### src/rtl/hazard_pkg.sv
// Shared constants and helpers for the hazard scoreboard unit.
package hazard_pkg;

  localparam int unsigned REG_IDX_W = 5;
  localparam int unsigned MAX_LANES = 4;

  // Width that holds LOAD_LAT without overflow.
  function automatic int unsigned cntWidth(input int unsigned loadLat);
    return $clog2(loadLat + 1);
  endfunction

  // Extract one lane's register index from a (zero-padded) packed bus.
  function automatic logic [REG_IDX_W-1:0] laneIdx(input logic [MAX_LANES*REG_IDX_W-1:0] bus,
                                                   input int unsigned lane);
    return bus[lane*REG_IDX_W +: REG_IDX_W];
  endfunction

endpackage

### src/rtl/hazard_sb_counter.sv
// Countdown for one architectural register; set has priority over decrement.
module hazard_sb_counter
  import hazard_pkg::*;
#(
  parameter int unsigned LOAD_LAT = 1,
  parameter int unsigned CNT_W    = cntWidth(LOAD_LAT)
) (
  input  logic clk,
  input  logic reset,
  input  logic set,
  output logic busy
);

  logic [CNT_W-1:0] countQ, countD;

  always_comb begin
    countD = countQ;
    if (set) begin
      countD = CNT_W'(LOAD_LAT);
    end else if (countQ != '0) begin
      countD = countQ - 1'b1;
    end
  end

  always_ff @(posedge clk or posedge reset) begin
    if (reset) begin
      countQ <= '0;
    end else begin
      countQ <= countD;
    end
  end

  assign busy = (countQ != '0);

endmodule

### src/rtl/hazard_scoreboard_unit.sv
// Multi-lane load-use scoreboard and oldest-lane mispredict resolver.
// Optional perf counters are built when HAZARD_PERF_CNT_EN is defined.
module hazard_scoreboard_unit
  import hazard_pkg::*;
#(
  parameter int unsigned ISSUE_W  = 2,
  parameter int unsigned NUM_REGS = 32,
  parameter int unsigned LOAD_LAT = 1,
  localparam int unsigned LANE_W  = (ISSUE_W > 1) ? $clog2(ISSUE_W) : 1
) (
  input  logic                           clk,
  input  logic                           reset,
  input  logic [ISSUE_W-1:0]             valid_d,
  input  logic [ISSUE_W*REG_IDX_W-1:0]   rs_d,
  input  logic [ISSUE_W*REG_IDX_W-1:0]   rt_d,
  input  logic [ISSUE_W*REG_IDX_W-1:0]   write_reg_d,
  input  logic [ISSUE_W-1:0]             mem_read_d,
  input  logic [ISSUE_W-1:0]             branch_e,
  input  logic [ISSUE_W-1:0]             taken_e,
  input  logic [ISSUE_W-1:0]             prediction_e,
  input  logic                           pc_src,
  output logic                           stall,
  output logic                           flush,
  output logic                           cpc_signal,
  output logic [LANE_W-1:0]              cpc_lane,
  output logic [NUM_REGS-1:0]            busy,
  output logic [31:0]                    stall_cnt,
  output logic [31:0]                    flush_cnt,
  output logic [31:0]                    mispredict_cnt
);

  logic [ISSUE_W-1:0]              mispredict;
  logic [MAX_LANES*REG_IDX_W-1:0]  rsPad, rtPad, wrPad;
  logic [REG_IDX_W-1:0]            rsIdx, rtIdx, wrIdx;
  logic                            anyHazard, fire;
  logic [NUM_REGS-1:0]             setVec, busyVec;

  // Lowest mispredicting lane wins: scan from youngest down so the oldest overwrites.
  always_comb begin
    mispredict = branch_e & (taken_e ^ prediction_e);
    cpc_signal = |mispredict;
    cpc_lane   = '0;
    for (int i = ISSUE_W - 1; i >= 0; i--) begin
      if (mispredict[i]) cpc_lane = LANE_W'(i);
    end
  end

  always_comb begin
    rsPad = '0;
    rtPad = '0;
    wrPad = '0;
    rsPad[ISSUE_W*REG_IDX_W-1:0] = rs_d;
    rtPad[ISSUE_W*REG_IDX_W-1:0] = rt_d;
    wrPad[ISSUE_W*REG_IDX_W-1:0] = write_reg_d;
  end

  always_comb begin
    anyHazard = 1'b0;
    rsIdx     = '0;
    rtIdx     = '0;
    for (int i = 0; i < ISSUE_W; i++) begin
      rsIdx = laneIdx(rsPad, i);
      rtIdx = laneIdx(rtPad, i);
      if (valid_d[i] && (((rsIdx != '0) && busyVec[rsIdx]) ||
                         ((rtIdx != '0) && busyVec[rtIdx]))) begin
        anyHazard = 1'b1;
      end
    end
  end

  assign flush = cpc_signal | pc_src;
  assign stall = anyHazard & ~flush;
  assign fire  = ~stall & ~flush;

  // Duplicate destinations within a bundle simply OR into one set.
  always_comb begin
    setVec = '0;
    wrIdx  = '0;
    for (int i = 0; i < ISSUE_W; i++) begin
      wrIdx = laneIdx(wrPad, i);
      if (fire && valid_d[i] && mem_read_d[i] && (wrIdx != '0)) setVec[wrIdx] = 1'b1;
    end
  end

  assign busyVec[0] = 1'b0;

  for (genvar r = 1; r < NUM_REGS; r++) begin : gen_sb
    hazard_sb_counter #(
      .LOAD_LAT (LOAD_LAT)
    ) u_cnt (
      .clk   (clk),
      .reset (reset),
      .set   (setVec[r]),
      .busy  (busyVec[r])
    );
  end

  assign busy = busyVec;

`ifdef HAZARD_PERF_CNT_EN
  logic [31:0] stallCntQ, flushCntQ, mispredictCntQ;

  always_ff @(posedge clk or posedge reset) begin
    if (reset) begin
      stallCntQ      <= '0;
      flushCntQ      <= '0;
      mispredictCntQ <= '0;
    end else begin
      if (stall)      stallCntQ      <= stallCntQ + 32'd1;
      if (flush)      flushCntQ      <= flushCntQ + 32'd1;
      if (cpc_signal) mispredictCntQ <= mispredictCntQ + 32'd1;
    end
  end

  assign stall_cnt      = stallCntQ;
  assign flush_cnt      = flushCntQ;
  assign mispredict_cnt = mispredictCntQ;
`else
  assign stall_cnt      = '0;
  assign flush_cnt      = '0;
  assign mispredict_cnt = '0;
`endif

endmodule

### config.mk
export PLATFORM = ihp-sg13g2
export DESIGN_NAME = hazard_scoreboard_unit
export DESIGN_NICKNAME = d
export VERILOG_FILES = /design/src/rtl/hazard_pkg.sv /design/src/rtl/hazard_sb_counter.sv /design/src/rtl/hazard_scoreboard_unit.sv
export SDC_FILE = /design/constraint.sdc
export NUM_CORES = 1
export LEC_CHECK = 0
export BUFFER_PORTS_ARGS = -buffer_cell sg13g2_buf_4
export CAP_MARGIN = 20
export CORE_ASPECT_RATIO = 0.6
export CORE_MARGIN = 35
export CORE_UTILIZATION = 45
export CTS_BUF_LIST = sg13g2_buf_4 sg13g2_buf_8
export CTS_CLUSTER_DIAMETER = 200
export DETAILED_ROUTE_END_ITERATION = 8
export PLACE_DENSITY_LB_ADDON = 0.2
export SLEW_MARGIN = 20
export SYNTH_ARGS = -nofsm -noshare
export SYNTH_HDL_FRONTEND = slang
export SYNTH_SLANG_ARGS = --single-unit
### constraint.sdc
create_clock -name clk -period 2.8 [get_ports clk]
set_clock_uncertainty 0.15 [all_clocks]
set_input_delay 0.14 -clock clk [delete_from_list [all_inputs] [get_ports clk]]
set_output_delay 0.14 -clock clk [all_outputs]
set_load 0.1 [all_outputs]
==> impl_table.tex <==
\begin{tabular}{lr}
\hline
Metric & Value \\
\hline
\multicolumn{2}{l}{\textbf{Outcome}} \\
Outcome & complete, no violations \\
\multicolumn{2}{l}{\textbf{Floorplanning}} \\
Area inside the core boundary & between 10000 and 15000 µm² \\
Well tap count & 0 \\
Horizontal die dimension & 224 µm \\
DIE HEIGHT & between 150 and 200 µm \\
Number of ports placed on the die boundary & between 150 and 200 \\
Starting density of the core & 47.9\% \\
Die ar. & about 36000 µm² \\
Site Rows & 23 \\
\multicolumn{2}{l}{\textbf{Placement}} \\
Number of buffer cells added on primary ports & slightly below 80 \\
Post-Place Worst Slack & around 0.54 ns \\
Sum of net half-perimeters after detailed placement & approximately 18000 µm \\
Weighted congestion at the end of routability-driven global placement & 0.598 \\
\multicolumn{2}{l}{\textbf{Synthesis}} \\
Most instantiated library cell after synthesis & sg13g2\_buf\_1 \\
Biggest area contributors in the synthesized netlist & sg13g2\_dfrbpq\_1, sg13g2\_buf\_1, sg13g2\_mux4\_1 \\
Number of distinct library cell variants in the gate-level netlist after synthesis & 34 \\
Post-Syn Area & between 6000 and 7000 µm² \\
Seq/Total Area, Yosys & a little under a quarter \\
Synth top area share & between 20\% and 30\% \\
Post-synthesis cell count & about 470 \\
Main flop type after synthesis & sg13g2\_dfrbpq\_1 \\
Mean post-synth cell area & roughly 14 µm² \\
Leading post-synthesis cells by instance count & sg13g2\_buf\_1, sg13g2\_nand4\_1, sg13g2\_dfrbpq\_1 \\
Synthesized flop and latch total & 31 \\
Number of warnings printed during yosys synthesis & 1 \\
Cell type contributing the most total cell area after synthesis & sg13g2\_dfrbpq\_1 \\
\multicolumn{2}{l}{\textbf{Clock network}} \\
Source-to-sink clock delay at the later pin of the worst-skew pair & approximately 0.17 ns \\
Buffer depth of the longest clock path & 2 \\
Resize count post-CTS & 0 \\
Clock slew at the register clock pins of the worst setup and hold paths & $\sim$0.020 ns \\
H-tree levels & 3 \\
Number of buffers inserted by post-CTS setup repair & 0 \\
TritonCTS clock tree & built \\
Number of hold buffers added after CTS & 0 \\
Total clock sinks & 31 \\
Num CTS Buffers & 9 \\
Root cell of the clock tree & sg13g2\_buf\_8 \\
\multicolumn{2}{l}{\textbf{Power and ir drop}} \\
Pwr/cell area & 202 nW/µm² \\
IR Drop Worst-Case VDD & between 0.003 and 0.004 V \\
Combinational share of power & around a third \\
Switch Pwr & 0.000510 W \\
Internal power contribution & between 0.0009 and 0.001 W \\
Register share of total power & a little over two fifths \\
Fraction of power spent switching nets & a little over a third \\
Proportion of power drawn by the clock network & between 20\% and 30\% \\
Pleak & 429 nW \\
\multicolumn{2}{l}{\textbf{Setup path}} \\
Highest net fanout along the worst path & 8 \\
Start-to-end type of the worst setup path & input port to flop \\
Most frequent cell on the critical path & sg13g2\_buf\_1 \\
Slowest-stage cell, CP & sg13g2\_mux4\_1 \\
Total buffers and inverters traversed by the critical path & 4 \\
Startpoint type of the worst setup path & input port \\
Critical path data required time & about 2.7 ns \\
Stage delay of the slowest cell on the critical path & roughly 0.28 ns \\
Series of cell instances along the critical path & buf\_4, buf\_1, mux4\_1, mux4\_1, nand3\_1, o21ai\_1, nor3\_2, buf\_1, buf\_1, nand4\_1, a21oi\_1 \\
Arrival time at the worst endpoint & 2.01 ns \\
Category of the worst setup path capture point & flop \\
Family with the most delay on the worst path & buffers and inverters \\
\multicolumn{2}{l}{\textbf{STA}} \\
Time the final worst path needs with I/O delays and setup & 2.13 ns \\
Final setup violating endpoints & 0 \\
Achievable clock frequency & about 0.47 GHz \\
Total negative slack & 0 ns \\
Final WS setup & approximately 0.67 ns \\
Fin. Hold Viols & 0 \\
Setup repair after global routing missed its margin & false \\
Worst-Margin Slew & 0.462 ns \\
Max-fanout violation count & 0 \\
Normalized max-slew margin & between 80\% and 90\% \\
Max-slew violation total from the final report & 0 \\
Final period util & about three quarters \\
\multicolumn{2}{l}{\textbf{Global routing}} \\
All-Layer GR Usage & 7.20\% \\
Wire length of the first global-routing pass & $\sim$29000 µm \\
Initial antenna violation count & 0 \\
Largest net degree at the start of global routing & 9 \\
Vias in the first global route & around 3500 \\
Global route overflow & 0 \\
\multicolumn{2}{l}{\textbf{Drt}} \\
Final wirelength & about 20000 µm \\
Highest layer used for signal routing & Metal5 \\
Metal3 wire length & between 10000 and 15000 µm \\
Routed Metal4 length & 356 µm \\
Initial detailed-routing violation count & 170 \\
Drc violations & 0 \\
Drt pass-1 iters & 4 \\
Average wire per cell in the routed design & $\sim$40 µm \\
Total number of vias & $\sim$3200 \\
Via density & slightly above 6 \\
Antenna Violating Nets Remaining & 0 \\
Metal2 layer wirelength in the final routing & around 9300 µm \\
\multicolumn{2}{l}{\textbf{Hold path}} \\
Type of the most critical hold path & input port to flop \\
\multicolumn{2}{l}{\textbf{Finish}} \\
Net count, final & around 560 \\
Total of fill cells in the finished design & between 700 and 800 \\
Share of final-layout standard cells stronger than drive strength 1 & around 18\% \\
Max reg flops & 31 \\
Layout area overhead & 12.2\% \\
Antenna diodes & 0 \\
\multicolumn{2}{l}{\textbf{Job}} \\
Max-Cap Viols & 0 \\
\hline
\end{tabular}
kinds of logic (layout without fill, tap and decap cells):
logic type	Yosys count	after routing	synth area share [%]
AOI/OAI and AO/OA	47	47	7.28
muxes	42	42	18.5
and+or+nand+nor	173	173	26.6
xor gates and xnor gates	2	2	0.454
DFF	31	31	23.7
other	1	97	0.113
buffers and inverters	176	123	23.4
placed cells by master, fill, tap and decap left out, types with 13 or more instances in the layout:
cell type / instances
sg13g2_a21oi_1: 19
sg13g2_buf_1: 29
sg13g2_buf_4: 77
sg13g2_dfrbpq_1: 31
sg13g2_mux2_1: 21
sg13g2_mux4_1: 21
sg13g2_nand2_1: 25
sg13g2_nand3_1: 17
sg13g2_nand4_1: 35
sg13g2_nor2_1: 16
sg13g2_nor2b_1: 24
sg13g2_o21ai_1: 19
sg13g2_or4_1: 13
sg13g2_tielo: 97
per-layer routing:
layer   up-vias  global-route usage (%)
Metal2     1506                    14.9
Metal1     1581                       -
Metal3       97                    14.0
Metal4        8                       0
Metal5        -                       0
power groups by stage:
stage	Clock, W	Combinational [W]	Sequential [W]
floorplan	0	0.000435	0.000607
global placement	0	0.000462	0.000608
detailed placement	0	0.000464	0.000608
CTS	0.000364	0.000465	0.000603
global route	0.000384	0.000502	0.000603
finish	0.000362	0.000483	0.000603
metrics by stage:
stage	total power (W)	util [%]	cell area [µm²]	hold WS (ns)	cells
6_report	0.00145	53.8	7180	0.0425	515
5_1_grt	0.00149	53.8	7180	0.0535	515
4_1_cts	0.00143	53.8	7180	0.0361	515
3_5_place_dp	0.00107	52.2	6970	0.215	505
3_3_place_gp	0.00107	52.2	6970	0.208	505
2_1_floorplan	0.00104	-	7100	0.153	568
tightest hold or removal path, delay by kind of cell:
kind            cells  cell delay [ns]
compound gates      1             0.06
simple gates        1             0.04
buf+inv             1             0.07
final cells by class:
cell class                 instances  area [µm²]  share of cell area, %
clock inverter                     1        5.44                 0.0758
timing repair buffer             106        1330                   18.5
multi-input combinational        264        3380                   47.0
inverter                           7        38.1                  0.530
clock buffer                       9         212                   2.96
sequential                        31        1520                   21.1
tie                               97         704                   9.80
final timing paths:
path | startpoint | endpoint | slack [ns] | cells past startpoint
worst min-delay path | write_reg_d[1] | gen_sb[6].u_cnt.busy | 0.04 | 3
worst min register to register | gen_sb[2].u_cnt.busy | gen_sb[8].u_cnt.busy | 0.60 | 6
worst max register to register | gen_sb[23].u_cnt.busy | gen_sb[23].u_cnt.busy | 0.67 | 9
max in group asynchronous | reset | gen_sb[6].u_cnt.busy | 1.61 | 5
min in group asynchronous | reset | gen_sb[19].u_cnt.busy | 0.09 | 2
worst max-delay path | rs_d[2] | gen_sb[22].u_cnt.busy | 0.67 | 11
No activity file was read; power rests on OpenSTA's default activity.
